**src/rtl/espi_slave_cmd_engine.sv**
```systemverilog
// eSPI slave command engine: consumes command bytes from the serial PHY, checks
// the command CRC-8, executes GET_STATUS / GET_CONFIGURATION / SET_CONFIGURATION /
// RESET against a small config register file and streams the response bytes back.
//
// Ports:
//   sclk, reset_n          clock (posedge) and async active-low reset (clears config too)
//   cs_n                   high = async frame clear (FSM, counters, outputs; config kept)
//   rx_valid, rx_data      one received command byte per rx_valid pulse
//   tx_valid, tx_data      response byte offered to the PHY, held until tx_ready
//   tx_ready               PHY accepts tx_data (transfer = tx_valid && tx_ready)
//   status_in              live slave status, captured when the command CRC checks
//   gen_cfg, ch0_cfg,
//   ch1_cfg                config registers
//   crc_err, cmd_err,
//   frame_done             single-cycle event pulses
module espi_slave_cmd_engine #(
  parameter logic [31:0] DEVICE_ID   = 32'h0000_0001,
  parameter logic [31:0] GEN_CFG_RST = 32'h0000_0000,
  parameter logic [31:0] CH_CFG_RST  = 32'h0000_0001
) (
  input  logic        sclk,
  input  logic        reset_n,
  input  logic        cs_n,
  input  logic        rx_valid,
  input  logic [7:0]  rx_data,
  output logic        tx_valid,
  output logic [7:0]  tx_data,
  input  logic        tx_ready,
  input  logic [15:0] status_in,
  output logic [31:0] gen_cfg,
  output logic [31:0] ch0_cfg,
  output logic [31:0] ch1_cfg,
  output logic        crc_err,
  output logic        cmd_err,
  output logic        frame_done
);

  localparam logic [7:0] OP_GET_STATUS = 8'h25;
  localparam logic [7:0] OP_GET_CONFIG = 8'h21;
  localparam logic [7:0] OP_SET_CONFIG = 8'h22;
  localparam logic [7:0] OP_RESET      = 8'hFF;
  localparam logic [7:0] RESP_ACCEPT   = 8'h08;

  typedef enum logic [2:0] {S_OPC, S_HDR, S_CRC, S_RESP, S_DONE} state_t;

  function automatic logic [7:0] crc8_byte(input logic [7:0] crc, input logic [7:0] data);
    logic [7:0] c;
    c = crc ^ data;
    for (int unsigned i = 0; i < 8; i++)
      c = c[7] ? ((c << 1) ^ 8'h07) : (c << 1);
    return c;
  endfunction

  state_t      state;
  logic [7:0]  opcode;
  logic [2:0]  hdr_cnt;
  logic [15:0] addr;
  logic [31:0] wdata;
  logic [7:0]  cmd_crc;
  logic [47:0] resp_sh;
  logic [7:0]  resp_crc;
  logic [2:0]  resp_idx;
  logic [2:0]  resp_last;

  logic        frame_rst_n;
  logic        cmd_commit;
  logic        wr_en;
  logic        rst_cmd;
  logic        tx_fire;
  logic [7:0]  resp_crc_nxt;
  logic [31:0] rd_data;

  // Either reset source clears the frame; only reset_n touches the config file.
  assign frame_rst_n  = reset_n & ~cs_n;
  assign cmd_commit   = !cs_n && state == S_CRC && rx_valid && rx_data == cmd_crc;
  assign wr_en        = cmd_commit && opcode == OP_SET_CONFIG;
  assign rst_cmd      = !cs_n && state == S_OPC && rx_valid && rx_data == OP_RESET;
  assign tx_fire      = tx_valid && tx_ready;
  assign resp_crc_nxt = crc8_byte(resp_crc, tx_data);

  always_comb begin
    rd_data = '0;
    case (addr)
      16'h0004: rd_data = DEVICE_ID;
      16'h0008: rd_data = gen_cfg;
      16'h0010: rd_data = ch0_cfg;
      16'h0020: rd_data = ch1_cfg;
      default:  rd_data = '0;
    endcase
  end

  always_ff @(posedge sclk or negedge reset_n) begin
    if (!reset_n) begin
      gen_cfg <= GEN_CFG_RST;
      ch0_cfg <= CH_CFG_RST;
      ch1_cfg <= CH_CFG_RST;
    end else if (rst_cmd) begin
      gen_cfg <= GEN_CFG_RST;
      ch0_cfg <= CH_CFG_RST;
      ch1_cfg <= CH_CFG_RST;
    end else if (wr_en) begin
      case (addr)
        16'h0008: gen_cfg <= wdata;
        16'h0010: ch0_cfg <= wdata;
        16'h0020: ch1_cfg <= wdata;
        default:  ;
      endcase
    end
  end

  always_ff @(posedge sclk or negedge frame_rst_n) begin
    if (!frame_rst_n) begin
      state      <= S_OPC;
      opcode     <= '0;
      hdr_cnt    <= '0;
      addr       <= '0;
      wdata      <= '0;
      cmd_crc    <= '0;
      resp_sh    <= '0;
      resp_crc   <= '0;
      resp_idx   <= '0;
      resp_last  <= '0;
      tx_valid   <= 1'b0;
      tx_data    <= '0;
      crc_err    <= 1'b0;
      cmd_err    <= 1'b0;
      frame_done <= 1'b0;
    end else begin
      crc_err    <= 1'b0;
      cmd_err    <= 1'b0;
      frame_done <= 1'b0;
      case (state)
        S_OPC: if (rx_valid) begin
          opcode  <= rx_data;
          cmd_crc <= crc8_byte('0, rx_data);
          case (rx_data)
            OP_GET_STATUS: state <= S_CRC;
            OP_GET_CONFIG: begin hdr_cnt <= 3'd2; state <= S_HDR; end
            OP_SET_CONFIG: begin hdr_cnt <= 3'd6; state <= S_HDR; end
            OP_RESET:      state <= S_DONE;
            default:       begin cmd_err <= 1'b1; state <= S_DONE; end
          endcase
        end
        S_HDR: if (rx_valid) begin
          cmd_crc <= crc8_byte(cmd_crc, rx_data);
          // SET sends two address bytes (MSB first) then four data bytes (LSB first).
          if (opcode == OP_GET_CONFIG || hdr_cnt > 3'd4)
            addr <= {addr[7:0], rx_data};
          else
            wdata <= {rx_data, wdata[31:8]};
          hdr_cnt <= hdr_cnt - 3'd1;
          if (hdr_cnt == 3'd1) state <= S_CRC;
        end
        S_CRC: if (rx_valid) begin
          if (rx_data == cmd_crc) begin
            tx_valid <= 1'b1;
            tx_data  <= RESP_ACCEPT;
            resp_crc <= '0;
            resp_idx <= '0;
            // Payload bytes queued LSB first; the CRC byte is appended at the end.
            if (opcode == OP_GET_CONFIG) begin
              resp_sh   <= {status_in, rd_data};
              resp_last <= 3'd7;
            end else begin
              resp_sh   <= {32'h0, status_in};
              resp_last <= 3'd3;
            end
            state <= S_RESP;
          end else begin
            crc_err <= 1'b1;
            state   <= S_DONE;
          end
        end
        S_RESP: if (tx_fire) begin
          resp_crc <= resp_crc_nxt;
          if (resp_idx == resp_last) begin
            tx_valid   <= 1'b0;
            tx_data    <= '0;
            frame_done <= 1'b1;
            state      <= S_DONE;
          end else begin
            resp_idx <= resp_idx + 3'd1;
            if (resp_idx + 3'd1 == resp_last) begin
              tx_data <= resp_crc_nxt;
            end else begin
              tx_data <= resp_sh[7:0];
              resp_sh <= {8'h00, resp_sh[47:8]};
            end
          end
        end
        S_DONE:  ;
        default: state <= S_OPC;
      endcase
    end
  end

endmodule
```
**config.mk**
```make
export PLATFORM = ihp-sg13g2
export DESIGN_NAME = espi_slave_cmd_engine
export DESIGN_NICKNAME = d
export VERILOG_FILES = /design/src/rtl/espi_slave_cmd_engine.sv
export SDC_FILE = /design/constraint.sdc
export NUM_CORES = 1
export LEC_CHECK = 0
export ABC_AREA = 1
export BUFFER_PORTS_ARGS = -buffer_cell sg13g2_buf_2
export CAP_MARGIN = 20
export CORE_MARGIN = 18
export CORE_UTILIZATION = 45
export CTS_CLUSTER_DIAMETER = 30
export DETAILED_ROUTE_END_ITERATION = 10
export GPL_ROUTABILITY_DRIVEN = 0
export SYNTH_ARGS = -nofsm -noshare
export SYNTH_HDL_FRONTEND = slang
export SYNTH_SLANG_ARGS = --single-unit
```
**constraint.sdc**
```tcl
create_clock -name sclk -period 6.9 [get_ports sclk]
set_input_delay 1.035 -clock sclk [delete_from_list [all_inputs] [get_ports sclk]]
set_output_delay 1.035 -clock sclk [all_outputs]
set_load 0.005 [all_outputs]
```
**ihp-sg13g2_excerpts/config.mk**
```make
# From ihp-sg13g2/config.mk (excerpt)
# A value set with ?= is a default, which the design's own settings replace.
export DONT_USE_CELLS += \
sg13g2_lgcp_1 \
sg13g2_sighold \
sg13g2_slgcp_1 \
sg13g2_dfrbp_2
export IO_PLACER_V ?= Metal2
export IO_PLACER_H ?= Metal3
export CORE_MARGIN ?= 17.5
export PLACE_DENSITY ?= 0.65
export MIN_ROUTING_LAYER    ?= Metal2
export MAX_ROUTING_LAYER    ?= Metal5
```
**ihp-sg13g2_excerpts/tech.lef**
```lef
# From ihp-sg13g2/lef/sg13g2_tech.lef (excerpt)
LAYER Metal2
  TYPE ROUTING ;
  DIRECTION VERTICAL ;
  PITCH 0.48 ;
  WIDTH 0.20 ;
END Metal2
LAYER Metal3
  TYPE ROUTING ;
  DIRECTION HORIZONTAL ;
  PITCH 0.42 ;
  WIDTH 0.20 ;
END Metal3
LAYER Metal4
  TYPE ROUTING ;
  DIRECTION VERTICAL ;
  PITCH 0.48 ;
  WIDTH 0.20 ;
END Metal4
LAYER Metal5
  TYPE ROUTING ;
  DIRECTION HORIZONTAL ;
  PITCH 0.42 ;
  WIDTH 0.20 ;
END Metal5
# From ihp-sg13g2/lef/sg13g2_stdcell.lef (excerpt)
SITE CoreSite
  CLASS CORE ;
  SIZE 0.48 BY 3.78 ;
END CoreSite
```
**ihp-sg13g2_excerpts/setRC.tcl**
```tcl
# From ihp-sg13g2/setRC.tcl (excerpt)
# kohm/um and pF/um, for estimates until the routed wires are extracted.
set_layer_rc -layer Metal2 -resistance 2.53519E-03 -capacitance 1.69121E-04
set_layer_rc -layer Metal3 -resistance 1.54329E-03 -capacitance 1.82832E-04
set_layer_rc -layer Metal4 -resistance 6.31424E-04 -capacitance 1.66454E-04
set_layer_rc -layer Metal5 -resistance 6.84051E-04 -capacitance 8.57431E-05
set_wire_rc -signal -resistance 2.07259E-03 -capacitance 1.73072E-04
set_wire_rc -clock -resistance 2.48603E-03 -capacitance 1.44812E-04
```
**ihp-sg13g2_excerpts/cells.lib**
```liberty
/* An excerpt, not the whole library; the values are those that the flow read. Cells: for some kinds
   of gate, the type with the most total area after synthesis of run 1. It also covers part of the
   worst setup path after synthesis of run 1. Delay tables are given for some arcs of that path, cut
   to the rows and columns near its slews and loads. The other tables are samples, cut to their
   first index points. Everything else is left out. */
/* ihp-sg13g2/lib/sg13g2_stdcell_typ_1p20V_25C.lib */
library (sg13g2_stdcell_typ_1p20V_25C) {
  delay_model : table_lookup;
  capacitive_load_unit (1,pf);
  leakage_power_unit : "1pW";
  time_unit : "1ns";
  voltage_unit : "1V";
  nom_temperature : 25;
  nom_voltage : 1.2;
  operating_conditions (sg13g2_stdcell_typ_1p20V_25C) {
    process : 1;
    temperature : 25;
    voltage : 1.2;
  }
  lu_table_template (TIMING_DELAY_7x7ds1) {
    variable_1 : input_net_transition;
    variable_2 : total_output_net_capacitance;
  }
  power_lut_template (passive_POWER_7x1ds1) {
    variable_1 : input_transition_time;
  }
  cell (sg13g2_a21oi_1) {
    area : 9.072;
    cell_leakage_power : 114.477;
    pin (Y) {
      direction : "output";
      function : "!((A1*A2)+B1)";
    }
    pin (A1) {
      direction : "input";
      capacitance : 0.00301392;
    }
    pin (A2) {
      direction : "input";
      capacitance : 0.00304949;
    }
    pin (B1) {
      direction : "input";
      capacitance : 0.00287829;
    }
  }
  cell (sg13g2_buf_8) {
    area : 23.5872;
    pin (X) {
      direction : "output";
      function : "A";
      timing () {
        related_pin : "A";
        timing_sense : positive_unate;
        timing_type : combinational;
        cell_fall (TIMING_DELAY_7x7ds1) {
          index_1 ("0.0186, 0.0966, 0.174");
          index_2 ("0.001, 0.1872, 0.312");
          values ( \
            "0.0630408, 0.128584, 0.164302", \
            "0.100198, 0.166951, 0.202729", \
            "0.124937, 0.193854, 0.229647" \
          );
        }
      }
    }
    pin (A) {
      direction : "input";
      capacitance : 0.00856578;
    }
  }
  cell (sg13g2_dfrbpq_1) {
    area : 48.9888;
    cell_leakage_power : 510.516;
    pin (Q) {
      direction : "output";
      function : "IQ";
    }
    pin (CLK) {
      direction : "input";
      capacitance : 0.00276968;
      internal_power () {
        rise_power (passive_POWER_7x1ds1) {
          index_1 ("0.0186, 0.0966, 0.174");
          values ( \
            "0.0110468, 0.0106605, 0.0106869" \
          );
        }
      }
    }
    pin (D) {
      direction : "input";
      capacitance : 0.00141962;
    }
    pin (RESET_B) {
      direction : "input";
      capacitance : 0.00508666;
    }
    ff (IQ,IQN) {
      clear : "RESET_B'";
      clocked_on : "CLK";
      next_state : "D";
    }
  }
  cell (sg13g2_nand2_1) {
    area : 7.2576;
    cell_leakage_power : 81.2456;
    pin (Y) {
      direction : "output";
      function : "!(A*B)";
      timing () {
        related_pin : "A";
        timing_sense : negative_unate;
        timing_type : combinational;
        cell_fall (TIMING_DELAY_7x7ds1) {
          index_1 ("0.0186, 0.0966");
          index_2 ("0.001, 0.0234, 0.039");
          values ( \
            "0.0301493, 0.124142, 0.187883", \
            "0.0529312, 0.165599, 0.230177" \
          );
        }
      }
    }
    pin (A) {
      direction : "input";
      capacitance : 0.00288593;
    }
    pin (B) {
      direction : "input";
      capacitance : 0.00297812;
    }
  }
  cell (sg13g2_nor2_1) {
    area : 7.2576;
    cell_leakage_power : 82.9235;
    pin (Y) {
      direction : "output";
      function : "!(A+B)";
    }
    pin (A) {
      direction : "input";
      capacitance : 0.00304068;
    }
    pin (B) {
      direction : "input";
      capacitance : 0.00291906;
    }
  }
  cell (sg13g2_nor2_2) {
    area : 10.8864;
    pin (Y) {
      direction : "output";
      function : "!(A+B)";
      timing () {
        related_pin : "B";
        timing_sense : negative_unate;
        timing_type : combinational;
        cell_rise (TIMING_DELAY_7x7ds1) {
          index_1 ("0.0186, 0.0966, 0.174");
          index_2 ("0.001, 0.0234, 0.039");
          values ( \
            "0.0310609, 0.0993172, 0.144975", \
            "0.0515849, 0.133242, 0.179925", \
            "0.062146, 0.161613, 0.212425" \
          );
        }
      }
    }
    pin (A) {
      direction : "input";
      capacitance : 0.00580332;
    }
    pin (B) {
      direction : "input";
      capacitance : 0.00560432;
    }
  }
  cell (sg13g2_o21ai_1) {
    area : 9.072;
    cell_leakage_power : 126.64;
    pin (Y) {
      direction : "output";
      function : "!((A1+A2)*B1)";
    }
    pin (A1) {
      direction : "input";
      capacitance : 0.00337155;
    }
    pin (A2) {
      direction : "input";
      capacitance : 0.0033406;
    }
    pin (B1) {
      direction : "input";
      capacitance : 0.00320963;
    }
  }
  cell (sg13g2_xnor2_1) {
    area : 14.5152;
    pin (Y) {
      direction : "output";
      function : "!(A^B)";
      timing () {
        related_pin : "A";
        timing_sense : non_unate;
        timing_type : combinational;
        cell_rise (TIMING_DELAY_7x7ds1) {
          index_1 ("0.0186, 0.0966");
          index_2 ("0.001, 0.0234, 0.039");
          values ( \
            "0.0543961, 0.186415, 0.276347", \
            "0.0819378, 0.218583, 0.308879" \
          );
        }
      }
    }
    pin (A) {
      direction : "input";
      capacitance : 0.00562179;
    }
    pin (B) {
      direction : "input";
      capacitance : 0.00508831;
    }
  }
}
```
Word-level counts from Yosys, hierarchy flattened:

Cells that the tools add are included.

* flip-flop bits (word level): 240
* latch bits: 0
* memory bits (writable): 0
* memory bits (read-only): 0
* input bits: 29
* output and inout port bits: 108
* logic and storage cells: 199
* memories kept: 0

* add/sub/neg operators: 2
* multipliers: 0
* divide/modulo/power cells: 0
* order comparisons: 1
* equal/unequal tests: 28
* shifts and indexed selects: 0
* multiplexer cells: 87
* bitwise operators: 30
* reductions and logical operators: 33

Operators with widths (number)
* $mux W32: 9
* $mux W48: 6
* $pmux W32 S4: 1
* $mux W3: 38
* $pmux W48 S2: 1
* $mux W8: 10
* $not A3 Y3: 24
* $pmux W8 S2: 3
* $eq A8 B6 Y1 const B: 5
* $pmux W3 S2: 4
* $eq A16 B3 Y1 const B: 1
* $eq A16 B4 Y1 const B: 1
* $eq A16 B5 Y1 const B: 1
* $eq A16 B6 Y1 const B: 1
* $ne A2 B2 Y1 const B: 8
* $xor A8 B8 Y8: 2
* $pmux W3 S5: 1
* $mux W1: 13
* $reduce_and A3 Y1: 4
* $reduce_bool A2 Y1: 6
* $reduce_and A5 Y1: 2
* $eq A8 B8 Y1: 1
* $eq A8 B8 Y1 const B: 1
* $logic_and A1 B1 Y1: 8
* other kinds (21): 30

Depth between registers and ports, before layout:

Gate-level depths: netlist of run 1.

* word-level depth: 21
* gate-level depth with buffers: 14
* gate-level depth less buffers: 12

Least setup slack after synthesis of run 1:

OpenSTA, ideal clock, no wires.

* kind: input port to flip-flop
* from: in rx_data[2]
* to: reg ch0_cfg[10]
* setup time: 0.117 ns
* arrival time: 2.046 ns
* setup slack: 4.737 ns
* stages: 14
* buffers on the path: 3
* cell sequence: buf_8 > xnor2_1 > nand2_2 > nor2_2 > nand2_2 > nor2_2 > nand2_2 > nor2b_2 > nand2_2 > buf_8 > inv_16 > buf_16 > nand2_1 > nand2_1

* cells in the longest elaborated chain, start to end: 5

RTL lines
* from (decl): RTL line 25 `input logic [7:0] rx_data,`
* $eq A8 B8 Y1: RTL line 75 `assign cmd_commit = !cs_n && state == S_CRC && rx_valid && rx_data == cmd_crc;`
* $logic_and A1 B1 Y1: RTL line 75
* $logic_and A1 B1 Y1: RTL line 76 `assign wr_en = cmd_commit && opcode == OP_SET_CONFIG;`
* $reduce_bool A2 Y1 (no line)
* $reduce_and A2 Y1 (no line)
* to (signal assigned): RTL line 104 `16'h0010: ch0_cfg <= wdata;`
* to (decl): RTL line 31 `output logic [31:0] ch0_cfg,`

Parallel ways exist; a longest one is shown, timed or not.
A chain may end at the register's enable or synchronous reset.

Worst setup path in the final report of run 1:

* from: in rx_data[4]
* to: reg ch0_cfg[10]

The elaborated chain is that of the path after synthesis.

Cells and area after synthesis of run 1, for the excerpt's cell types:

Instances and area
* dfrbpq_1: number 239, area 11708.3 µm²
* nand2_1: number 471, area 3418.3 µm²
* o21ai_1: number 108, area 979.8 µm²
* a21oi_1: number 75, area 680.4 µm²
* nor2_1: number 89, area 645.9 µm²
* xnor2_1: number 39, area 566.1 µm²
* buf_8: number 22, area 518.9 µm²
* nor2_2: number 6, area 65.3 µm²
* other types (26): number 452, area 4448.5 µm²
* all cells: number 1501, area 23031.6 µm²

Cell delays on the worst setup path before layout of run 1:

OpenSTA, ideal clock, no wires.

* kind: input port to flip-flop
* arrival at the input port: 1.0350 ns

Arcs
* buf_8: arc A to X, transitions fall to fall, slew at the input 0.0000 ns, fanout 6, output load 0.0228 pF, arc delay 0.0618 ns
* xnor2_1: arc A to Y, transitions fall to rise, slew at the input 0.0235 ns, fanout 4, output load 0.0170 pF, arc delay 0.1508 ns
* nand2_2: arc B to Y, transitions rise to fall, slew at the input 0.1699 ns, fanout 1, output load 0.0055 pF, arc delay 0.0827 ns
* nor2_2: arc B to Y, transitions fall to rise, slew at the input 0.0542 ns, fanout 1, output load 0.0060 pF, arc delay 0.0569 ns
* nand2_2: arc B to Y, transitions rise to fall, slew at the input 0.0489 ns, fanout 2, output load 0.0110 pF, arc delay 0.0656 ns
* nor2_2: arc B to Y, transitions fall to rise, slew at the input 0.0494 ns, fanout 3, output load 0.0117 pF, arc delay 0.0742 ns
* nand2_2: arc A to Y, transitions rise to fall, slew at the input 0.0702 ns, fanout 4, output load 0.0145 pF, arc delay 0.0752 ns
* nor2b_2: arc A to Y, transitions fall to rise, slew at the input 0.0626 ns, fanout 3, output load 0.0170 pF, arc delay 0.0930 ns
* nand2_2: arc A to Y, transitions rise to fall, slew at the input 0.0933 ns, fanout 1, output load 0.0084 pF, arc delay 0.0673 ns
* buf_8: arc A to X, transitions fall to fall, slew at the input 0.0503 ns, fanout 6, output load 0.0737 pF, arc delay 0.1039 ns
* inv_16: arc A to Y, transitions fall to rise, slew at the input 0.0436 ns, fanout 5, output load 0.0579 pF, arc delay 0.0355 ns
* buf_16: arc A to X, transitions rise to rise, slew at the input 0.0280 ns, fanout 10, output load 0.0486 pF, arc delay 0.0700 ns
* nand2_1: arc A to Y, transitions rise to fall, slew at the input 0.0264 ns, fanout 1, output load 0.0029 pF, arc delay 0.0404 ns
* nand2_1: arc B to Y, transitions fall to rise, slew at the input 0.0375 ns, fanout 1, output load 0.0014 pF, arc delay 0.0340 ns

* arrival time: 2.0462 ns
* data required time: 6.7832 ns
* setup slack: 4.7370 ns

==> metrics.csv, run 1 <==
stage,metric,value,unit
yosys,synth_cell_types,34,
finish,fill_cells,2682,
yosys,syn_inst,1501,
global_route,metal2_usage,25.34,%
yosys,ys_top_cells_by_count,"nand2_1 (471), dfrbpq_1 (239), nand3_1 (157), o21ai_1 (108), inv_1 (93)",
worst_setup_path,endpoint_kind,flop,
power_and_ir_drop,ir_worst_vdd,8.342,mV
global_route,first_global_vias,11230,
power_and_ir_drop,power.density,215.5,mW/mm^2
finish,multi_input_area,0.009223,mm^2
timing,hold_ws,285.7,ps
yosys,synth_nets,1530,
die,ioPinCount,137,
die,die_h,262.2,um
timing,skew,12.95,ps
die,tap-cell-count,0,
clocking,cts.root.buffer_cell,buf_8,
power_and_ir_drop,combPwrFrac,14.2,%
clocking,cts_max_path_buffers,3,
power_and_ir_drop,clock_power_share,46.9,%
detailed_routing,first_pass_iters,5,
finish,nNetsFinal,1803,
timing,setup_viol_count_final,0,
yosys,syn_area,0.02303,mm^2
timing,drv_slew,0,
placed_design,dpl-instance-area,0.02382,mm^2
timing,period_minus_slack,2776,ps
timing,timing.final.ws_setup,4124,ps
placed_design,place_ws,3749,ps
worst_setup_path,arrival,3040,ps
placed_design,port_buffers,136,
yosys,yosys.area.top_type_share,50.84,%
yosys,synth_area_leaders,"dfrbpq_1 (51%), nand2_1 (15%), nand3_1 (6.2%)",
timing,finalHoldViolations,0,
run,drv_cap,0,
die,core,0.05031,mm^2
timing,worstMarginPinSlew,521.1,ps
global_route,grt_pass1_wl,78960,um
placed_design,dp_hpwl,38860,um
die,die_area,0.06877,mm^2
min_path,hold_class,reg2reg,
yosys,yosysTopAreaCell,dfrbpq_1,
timing,relSlewSlack,79.22,%
global_route,grt_use_metal3,14.77,%
detailed_routing,ant_nets,0,
global_route,globalRouteOverflowTotal,0,
clocking,cts_setup_buffers,0,
finish,post-route-cell-area,0.02876,mm^2
yosys,yosys_warnings,1,
yosys,synth.avg_cell_area,15.34,um^2
clocking,numClockSinks,239,
clocking,clk_pin_slew,20,ps
detailed_routing,via_count,11020,
power_and_ir_drop,seqPwrFrac,38.9,%
finish,area_growth,24.87,%
power_and_ir_drop,p_int,4796,uW
status,violations,fanout limit,
finish,antennaDiodeCount,0,
worst_setup_path,cp_max_fo,8,
global_route,grt_max_degree,17,
timing,max_freq,360.3,MHz
yosys,ys.flop_type,dfrbpq_1,
global_route,use_metal4,0.1193,%
clocking,cts_resized,0,
power_and_ir_drop,p_switching,1399,uW
yosys,synth.most_common_cell,nand2_1,
status,status,"complete, but fails checks",
global_route,grt_use_total,9.774,%
finish,seq_area,0.01171,mm^2
detailed_routing,vias_per_cell,6.026,
worst_setup_path,r2r_setup_slack,4560,ps
timing,fin_setup_tns,0,ps
timing,fanout_violations,1,
worst_setup_path,critPathKind,in2reg,
die,start_util,45.78,%
power_and_ir_drop,switching_share,22.58,%
worst_setup_path,required,7170,ps
global_route,top_usage_layer,Metal2,
die,rows,59,
detailed_routing,drt_iter0_markers,624,
detailed_routing,drt-total-wl,51270,um
clocking,cts_inserted_buffers,84,
clocking,tritoncts,built,
yosys,synth-seq-area-share,50.84,%
power_and_ir_drop,p_leak,1.576,uW
yosys,yosys_register_bits,239,
clocking,holdBufCountCts,0,
die,fp.dieW,262.2,um
timing,min_period_over_period,40.23,%
finish,drive_above_1_share,17.12,%
detailed_routing,drc_errors,0,
global_route,grt_antenna_before_repair,0,
timing,rsz0062_at_grt,no,
detailed_routing,wl_per_cell,28.05,um
clocking,htree_levels,4,
worst_setup_path,cp-start-kind,input port,
clocking,clk_latency,400,ps
-- metrics by stage --
| stage | power [uW] | utilization, % | instances |
|---|---|---|---|
| final | 6197 | 57.16 | 1828 |
| after global routing | 6419 | 57.16 | 1828 |
| after global placement | 3261 | 47.34 | 1688 |
| after detailed placement | 3283 | 47.34 | 1688 |
| after CTS | 6207 | 57.16 | 1828 |
| after floorplan | 3053 | - | 1501 |
-- power groups by stage --
stage          clock (uW)  sequential (uW)  combinational [uW]
6_report             2900             2410                 882
5_1_grt              2990             2440                 994
4_1_cts              2910             2410                 879
3_5_place_dp            0             2420                 861
3_3_place_gp            0             2420                 844
2_1_floorplan           0             2390                 663
-- area by class of cell --
class	count	area share (%)
timing repair buffer	280	7.924
sequential	239	40.71
clock buffer	110	16.44
inverter	96	2.120
clock inverter	30	0.7381
multi-input combinational	1073	32.07
-- critical path, stage by stage --
cell,delay (ps)
buf_2,100
xnor2_1,180
nand2_1,110
nor2_2,80
nand2_2,90
nor2_2,100
nand2_2,100
nor2b_2,180
nand2_2,320
inv_16,50
buf_1,180
buf_1,160
buf_1,220
nand2_1,90
nand2_1,50
-- layer usage --
metal,up-vias,wire length [um]
Metal2,5137,27810
Metal1,5621,-
Metal3,254,21650
Metal5,-,17
Metal4,3,1795
-- path summary, 6_finish.rpt --
check                           depth (start not counted)                      end             startpoint
worst min-delay path                                    2    wdata[15]$_DFFE_PN0P_  wdata[15]$_DFFE_PN0P_
worst max-delay path                                   15  ch0_cfg[10]$_DFFE_PN0P_             rx_data[4]
min in group asynchronous                               1  gen_cfg[13]$_DFFE_PN0P_                reset_n
max in group asynchronous                               6    wdata[31]$_DFFE_PN0P_                reset_n
worst min register to register                          2    wdata[15]$_DFFE_PN0P_  wdata[15]$_DFFE_PN0P_
worst max register to register                         14   ch1_cfg[6]$_DFFE_PN0P_   state[1]$_DFFE_PN0P_
-- registers in the layout, indices dropped and copies added (netlist names), 2 cells and up --
name / cells
wdata: 32
cmd_crc: 8
ch1_cfg: 32
resp_idx: 3
hdr_cnt: 3
ch0_cfg: 32
state: 3
resp_crc: 8
resp_last: 2
gen_cfg: 32
resp_sh: 48
tx_data: 8
opcode: 8
addr: 16
-- cells by family after synthesis --
| family | after synthesis | synth area share [%] |
|---|---|---|
| simple gates | 821 | 28.63 |
| buf+inv | 189 | 9.123 |
| xor+xnor | 52 | 3.277 |
| flops | 239 | 50.84 |
| mux | 3 | 0.2363 |
| compound gates | 197 | 7.900 |
-- placed cells by master, fill, tap and decap left out, types with 39 or more instances in the layout --
cell type | Yosys | routed
nand2_1 | 471 | 471
inv_1 | 93 | 104
buf_1 | 20 | 144
o21ai_1 | 108 | 108
a21oi_1 | 75 | 75
dfrbpq_1 | 239 | 239
nand3_1 | 157 | 157
nor2_1 | 89 | 89
buf_16 | 9 | 98
xnor2_1 | 39 | 39
buf_2 | 35 | 136
Note: power is estimated with default switching activity, not from simulation.
==> run 2: changes to the inputs <==
--- a/config.mk
+++ b/config.mk
@@ -13,6 +13,7 @@
 export CTS_CLUSTER_DIAMETER = 30
 export DETAILED_ROUTE_END_ITERATION = 10
 export GPL_ROUTABILITY_DRIVEN = 0
+export PLACE_DENSITY = 0.68
 export SYNTH_ARGS = -nofsm -noshare
 export SYNTH_HDL_FRONTEND = slang
 export SYNTH_SLANG_ARGS = --single-unit
==> constraint.sdc (replaced) <==
create_clock -name sclk -period 2.3 [get_ports sclk]
set_input_delay 0.345 -clock sclk [delete_from_list [all_inputs] [get_ports sclk]]
set_output_delay 0.345 -clock sclk [all_outputs]
set_load 0.005 [all_outputs]
==> run 2 against run 1 <==
Against the previous run: the flow still finishes with violations (fanout limit); clock skew shrank 0.85 ps; highest routed layer unchanged; routed wire length is essentially flat; largest power group unchanged; via count grew 1.8%; sequential power grew to 3.0 times the previous value.
==> metrics.csv, run 2 (synthesized netlist as in run 1, its figures left out) <==
stage,metric,value,unit,change
status,status,"complete, but fails checks",,
status,violations,fanout limit,,
worst_setup_path,required,2560,ps,-4610 ps
global_route,grt_pass1_wl,79720,um,+0.96%
worst_setup_path,r2r-start,addr[15]$_DFFE_PN0P_,,
detailed_routing,via_count,11210,,+1.8%
timing,min_period_over_period,84.55,%,
run,drv_cap,0,,unchanged
die,die_area,0.06877,mm^2,unchanged
timing,max_freq,514.3,MHz,
worst_setup_path,cp-start-kind,flop,,
worst_setup_path,crit_chain,nor2_1 > nand2_1 > nor2_1 > nand3_1 > nor2b_1 > buf_1 > nand2_1 > nand3_1 > nand2b_1 > a21oi_1,,
worst_setup_path,max_stage_delay,510,ps,+190 ps
detailed_routing,drc_errors,0,,unchanged
finish,final_cell_mix,"nand2_1 (471), dfrbpq_1 (239), nand3_1 (157), buf_2 (149), buf_1 (148)",,
timing,finalHoldViolations,0,,unchanged
die,core,0.05031,mm^2,unchanged
clocking,htree_levels,4,,unchanged
die,tap-cell-count,0,,unchanged
clocking,clk_latency,390,ps,about the same
worst_setup_path,worstReg2RegEnd,resp_sh[11]$_DFFE_PN0P_,,
clocking,tritoncts,built,,
finish,drive_above_1_share,18.00,%,+0.87 points
finish,post-route-cell-area,0.02900,mm^2,+0.85%
clocking,clk_pin_slew,20,ps,about the same
worst_setup_path,r2r_cells,10,,-4
die,die_h,262.2,um,unchanged
global_route,grt_use_total,9.827,%,+0.053 points
timing,setup_viol_count_final,0,,unchanged
worst_setup_path,r2r_setup_slack,360,ps,-4200 ps
worst_setup_path,endpoint_kind,flop,,
power_and_ir_drop,ir_worst_vdd,20.19,mV,+140%
timing,worstMarginPinSlew,617.0,ps,+95.91 ps
die,ioPinCount,137,,unchanged
finish,fin_cells,1856,,+1.5%
finish,registers.top_by_ff_count,resp_sh,,
die,rows,59,,unchanged
finish,seq_area,0.01171,mm^2,unchanged
placed_design,dp_cells,1711,,+1.4%
min_path,hold_class,in2reg,,
detailed_routing,ant_nets,0,,unchanged
detailed_routing,first_pass_iters,5,,unchanged
detailed_routing,wl_per_cell,27.63,um,-1.5%
timing,fanout_violations,1,,unchanged
global_route,globalRouteOverflowTotal,0,,unchanged
finish,area_growth,25.93,%,
clocking,cts.root.buffer_cell,buf_8,,
finish,final_util,57.65,%,+0.48 points
placed_design,dp_hpwl,39200,um,+0.86%
clocking,holdBufCountCts,0,,unchanged
detailed_routing,drt_iter0_markers,694,,+11%
finish,nNetsFinal,1826,,+1.3%
min_path,holdPathStages,3,,+1
timing,period_minus_slack,1945,ps,
min_path,worstHoldEndpoint,resp_sh[41]$_DFFE_PN0P_,,
clocking,cts_resized,0,,unchanged
global_route,grt_antenna_before_repair,0,,unchanged
timing,relSlewSlack,75.39,%,-3.8 points
die,start_util,45.78,%,unchanged
clocking,numClockSinks,239,,unchanged
die,fp.dieW,262.2,um,unchanged
power_and_ir_drop,p_leak,1.568,uW,-0.49%
finish,multi_input_area,0.009226,mm^2,about the same
finish,largest_register_ffs,48,,unchanged
timing,rsz0062_at_grt,no,,
finish,fill_cells,2662,,-0.75%
worst_setup_path,cp_slowest_cell,nor2b_1,,
clocking,cts_inserted_buffers,84,,unchanged
placed_design,dpl-instance-area,0.02408,mm^2,+1.1%
timing,drv_slew,0,,unchanged
timing,skew,12.09,ps,-0.8539 ps
global_route,first_global_vias,11400,,+1.5%
finish,final_common_cell,nand2_1,,
global_route,grt_max_degree,17,,unchanged
detailed_routing,vias_per_cell,6.040,,+0.24%
detailed_routing,drt-total-wl,51290,um,about the same
worst_setup_path,path_buf_inv,1,,-4
min_path,min-delay-start,status_in[9],,
clocking,cts_setup_buffers,0,,unchanged
clocking,cts_max_path_buffers,3,,unchanged
power_and_ir_drop,power.density,639.1,mW/mm^2,+200%
worst_setup_path,cp_max_fo,8,,unchanged
worst_setup_path,critPathKind,reg2reg,,
worst_setup_path,arrival,2200,ps,-840 ps
worst_setup_path,path_delay_family,simple AND/OR/NAND/NOR gates,,
finish,antennaDiodeCount,0,,unchanged
placed_design,port_buffers,136,,unchanged
[run 2: cell count changes in the layout (fill, tap and decap cells not counted), sizes merged]
cell  before  now
buf      390  413
inv      126  131
[run 2: final cells by class]
type	count	area share, %
Clock buffer	110	16.15
Sequential cell	239	40.37
Clock inverter	35	0.8070
Multi-Input combinational cell	1073	31.81
Inverter	96	2.102
Timing Repair Buffer	303	8.758
[run 2: tightest hold or removal path, delay by kind of cell]
family | cells | cell delay (ps)
AO/OA/AOI/OAI | 1 | 40
buffers and inverters | 1 | 70
AND/OR/NAND/NOR | 1 | 40
[run 2: worst max path at each step]
| stage | end | start | cells after the start | slack (ps) |
|---|---|---|---|---|
| detailed placement | ch1_cfg[1]$_DFFE_PN0P_ | rx_data[2] | 13 | 260 |
| CTS | resp_sh[11]$_DFFE_PN0P_ | addr[14]$_DFFE_PN0P_ | 10 | 410 |
| finish | resp_sh[11]$_DFFE_PN0P_ | addr[15]$_DFFE_PN0P_ | 10 | 360 |
| global placement | ch1_cfg[6]$_DFFE_PN0P_ | rx_data[2] | 13 | 330 |
| global route | resp_sh[31]$_DFFE_PN0P_ | addr[8]$_DFFE_PN0P_ | 12 | 160 |
| floorplan | addr[0]$_DFFE_PN0P_ | reset_n | 1 | -830 |
[run 2: through the flow]
stage                     power (uW)  hold WS (ps)  setup TNS [ps]  worst slack (ps)
after global routing           19210         109.5               0             162.1
after floorplan                 9133         265.8         -119280            -834.1
final                          18540         138.0               0             355.4
after detailed placement        9866         281.1               0             263.6
after global placement          9806         276.5               0             325.8
after CTS                      18560         110.4               0             411.6
[run 2: per-layer routing]
metal | GRT usage [%] | vias to the layer above | share of wire, % | routed length, um
Metal1 | - | 5679 | - | -
Metal2 | 25.08 | 5212 | 53 | 27310
Metal3 | 15.08 | 318 | 43 | 22040
Metal4 | 0.2260 | 2 | 3.8 | 1932
Metal5 | 0 | - | 0.019 | 10
[run 2: power breakdown]
part,switching [uW],internal (uW)
registers,420,6820
clock network,2090,6540
logic,1660,1000
==> run 3: changes to the inputs <==
--- a/config.mk
+++ b/config.mk
@@ -5,7 +5,7 @@
 export SDC_FILE = /design/constraint.sdc
 export NUM_CORES = 1
 export LEC_CHECK = 0
-export ABC_AREA = 1
+export ABC_AREA = 0
 export BUFFER_PORTS_ARGS = -buffer_cell sg13g2_buf_2
 export CAP_MARGIN = 20
 export CORE_MARGIN = 18
==> constraint.sdc (replaced) <==
create_clock -name sclk -period 1.55 [get_ports sclk]
set_input_delay 0.2325 -clock sclk [delete_from_list [all_inputs] [get_ports sclk]]
set_output_delay 0.2325 -clock sclk [all_outputs]
set_load 0.005 [all_outputs]
==> run 3 against run 2 <==
Against the previous run: the run ends with fanout limit, setup timing unresolved; sequential cell count stayed put; setup slack lost 400 ps; core utilization is 4.0 points higher; routed wire length grew 2.7%; clock power rose by 48%; register-to-register slack worse by 400 ps; sequential power up 42%; synthesized area decreased by 4.1%; sequential share of layout area decreased by 1.1 points; worst hold slack got worse by 88 ps.
==> metrics.csv, run 3 <==
stage,metric,value,unit,change
clocking,holdBufCountCts,0,,unchanged
clocking,cts_inserted_buffers,83,,-1.2%
clocking,cts.root.buffer_cell,buf_8,,
detailed_routing,vias_per_cell,6.472,,+7.2%
status,violations,"fanout limit, setup timing",,
clocking,tritoncts,built,,
die,die_h,257.5,um,-1.8%
timing,timing.final.ws_setup,-44.91,ps,-400.3 ps
yosys,synth_cell_types,34,,unchanged
clocking,htree_levels,4,,unchanged
yosys,synth_nets,1231,,-20%
yosys,ys_top_cells_by_count,"dfrbpq_1 (239), nand2_1 (132), mux2_1 (122), a21oi_1 (102), a22oi_1 (84)",,
yosys,synth_area_leaders,"dfrbpq_1 (53%), mux2_1 (10%), nand2_1 (4.3%)",,
power_and_ir_drop,p_leak,1.456,uW,-7.2%
finish,final_common_cell,dfrbpq_1,,
global_route,globalRouteOverflowTotal,0,,unchanged
detailed_routing,drt_iter0_markers,699,,+0.72%
worst_setup_path,endpoint_kind,flop,,
power_and_ir_drop,power.density,873.0,mW/mm^2,+37%
timing,max_freq,627.0,MHz,+22%
yosys,synth-seq-area-share,53.04,%,+2.2 points
timing,drv_slew,0,,unchanged
yosys,yosys_warnings,1,,unchanged
detailed_routing,drt-total-wl,52670,um,+2.7%
die,fp.dieW,257.5,um,-1.8%
min_path,holdPathStages,3,,unchanged
timing,hold_ws,49.73,ps,-88.28 ps
finish,drive_above_1_share,25.17,%,+7.2 points
clocking,numClockSinks,239,,unchanged
global_route,grt_antenna_before_repair,0,,unchanged
global_route,first_global_vias,10500,,-7.9%
die,die_area,0.06631,mm^2,-3.6%
detailed_routing,drc_errors,0,,unchanged
timing,worstMarginPinSlew,263.6,ps,-353.4 ps
die,ioPinCount,137,,unchanged
placed_design,dp_cells,1453,,-15%
timing,min_period_over_period,102.9,%,+18 points
detailed_routing,first_pass_iters,5,,unchanged
placed_design,place_ws,-154.7,ps,-418.2 ps
timing,relSlewSlack,89.49,%,+14 points
power_and_ir_drop,ir_worst_vdd,41.85,mV,+110%
global_route,grt_max_degree,17,,unchanged
placed_design,port_buffers,136,,unchanged
timing,skew,8.558,ps,-3.533 ps
finish,area_growth,35.13,%,
clocking,clk_latency,400,ps,about the same
worst_setup_path,cp_max_fo,8,,unchanged
worst_setup_path,arrival,1870,ps,-330 ps
min_path,hold_class,in2reg,,
worst_setup_path,r2r_cells,10,,unchanged
die,core,0.04841,mm^2,-3.8%
timing,setup_viol_count_final,32,,+32
run,drv_cap,0,,unchanged
finish,antennaDiodeCount,0,,unchanged
detailed_routing,ant_nets,0,,unchanged
yosys,yosys_register_bits,239,,unchanged
global_route,grt_pass1_wl,78310,um,-1.8%
finish,largest_register_ffs,48,,unchanged
global_route,grt_use_total,10.27,%,+0.44 points
yosys,synth.most_common_cell,dfrbpq_1,,
worst_setup_path,critPathKind,reg2reg,,
finish,fin_cells,1613,,-13%
yosys,yosysTopAreaCell,dfrbpq_1,,
yosys,syn_area,0.02208,mm^2,-4.1%
timing,finalHoldViolations,0,,unchanged
detailed_routing,wl_per_cell,32.65,um,+18%
worst_setup_path,required,1830,ps,-730 ps
power_and_ir_drop,p_total,26050,uW,+41%
finish,registers.top_by_ff_count,resp_sh,,
clocking,clk_pin_slew,20,ps,about the same
timing,period_minus_slack,1595,ps,-349.7 ps
status,status,"complete, but fails checks",,
worst_setup_path,cp-start-kind,flop,,
finish,final_util,61.63,%,+4.0 points
yosys,ys.flop_type,dfrbpq_1,,
die,start_util,45.61,%,-0.17 points
finish,final_cell_mix,"dfrbpq_1 (234), buf_2 (186), nand2_1 (132), buf_1 (125), mux2_1 (122)",,
placed_design,dp_hpwl,38490,um,-1.8%
timing,fanout_violations,1,,unchanged
yosys,yosys.area.top_type_share,53.04,%,+2.2 points
die,tap-cell-count,0,,unchanged
detailed_routing,via_count,10440,,-6.9%
die,rows,58,,-1.7%
clocking,cts_max_path_buffers,3,,unchanged
yosys,synth.avg_cell_area,18.37,um^2,+20%
finish,nNetsFinal,1586,,-13%
timing,rsz0062_at_grt,yes,,
yosys,syn_inst,1202,,-20%
## run 3: worst max-delay path, cell delays in order (launching register included)
cell      delay, ps
dfrbpq_2        190
xor2_1          110
nor4_2          160
buf_2           130
nand4_1         130
buf_4           120
nor3_2          150
buf_8           150
buf_1            80
mux2_1          170
and2_1           80
## run 3: cell families (layout without fill, tap and decap cells)
family	Yosys count	in the layout	share of synthesized area (%)
AOI/OAI and AO/OA	313	313	14.39
and+or+nand+nor	318	318	12.50
buffers and inverters	156	567	6.485
muxes	122	122	10.03
xor gates and xnor gates	54	54	3.551
DFF	239	239	53.04
## run 3: path summary, 6_finish.rpt
check	slack, ps	to	startpoint
max	-40	ch0_cfg[22]$_DFFE_PN0P_	cmd_crc[1]$_DFFE_PN0P_
min	50	resp_sh[44]$_DFFE_PN0P_	status_in[12]
max in group asynchronous	700	wdata[31]$_DFFE_PN0P_	reset_n
max reg2reg	-40	ch0_cfg[22]$_DFFE_PN0P_	cmd_crc[1]$_DFFE_PN0P_
min in group asynchronous	120	ch0_cfg[29]$_DFFE_PN0P_	reset_n
min reg2reg	280	resp_sh[40]$_DFFE_PN0P_	resp_sh[40]$_DFFE_PN0P_
## run 3: through the flow
stage	setup TNS (ps)	instance area [um^2]
floorplan	-210450	22080
global placement	-2799	24450
detailed placement	-7618	24450
CTS	-23.80	29420
global route	-6004	29830
finish	-519.8	29830
## run 3: area by class of cell
type,instances,area (um^2)
multi-input combinational,807,8998
clock buffer,107,4658
sequential,239,11720
inverter,52,283.0
fill,2290,18570
timing repair buffer,374,3932
clock inverter,34,246.8
## run 3: per-layer routing
layer / up-vias / wire length [um] / global-route usage, %
Metal1: 5139 / - / -
Metal5: - / 75 / 0
Metal2: 4912 / 27480 / 26.16
Metal4: 8 / 2929 / 0.4907
Metal3: 381 / 22180 / 15.55
## run 3: power by group
group,switching (uW),internal (uW)
registers,752,9570
logic,1550,1330
clock network,3170,9670
total,5470,20600
## run 3: repair_timing
| action | 4_1_cts | 5_1_grt |
|---|---|---|
| resized for setup | 5 | 55 |
| endpoints found under the setup margin | 47 | 173 |
| pin swaps | 5 | 22 |
| setup buffers | 4 | 18 |
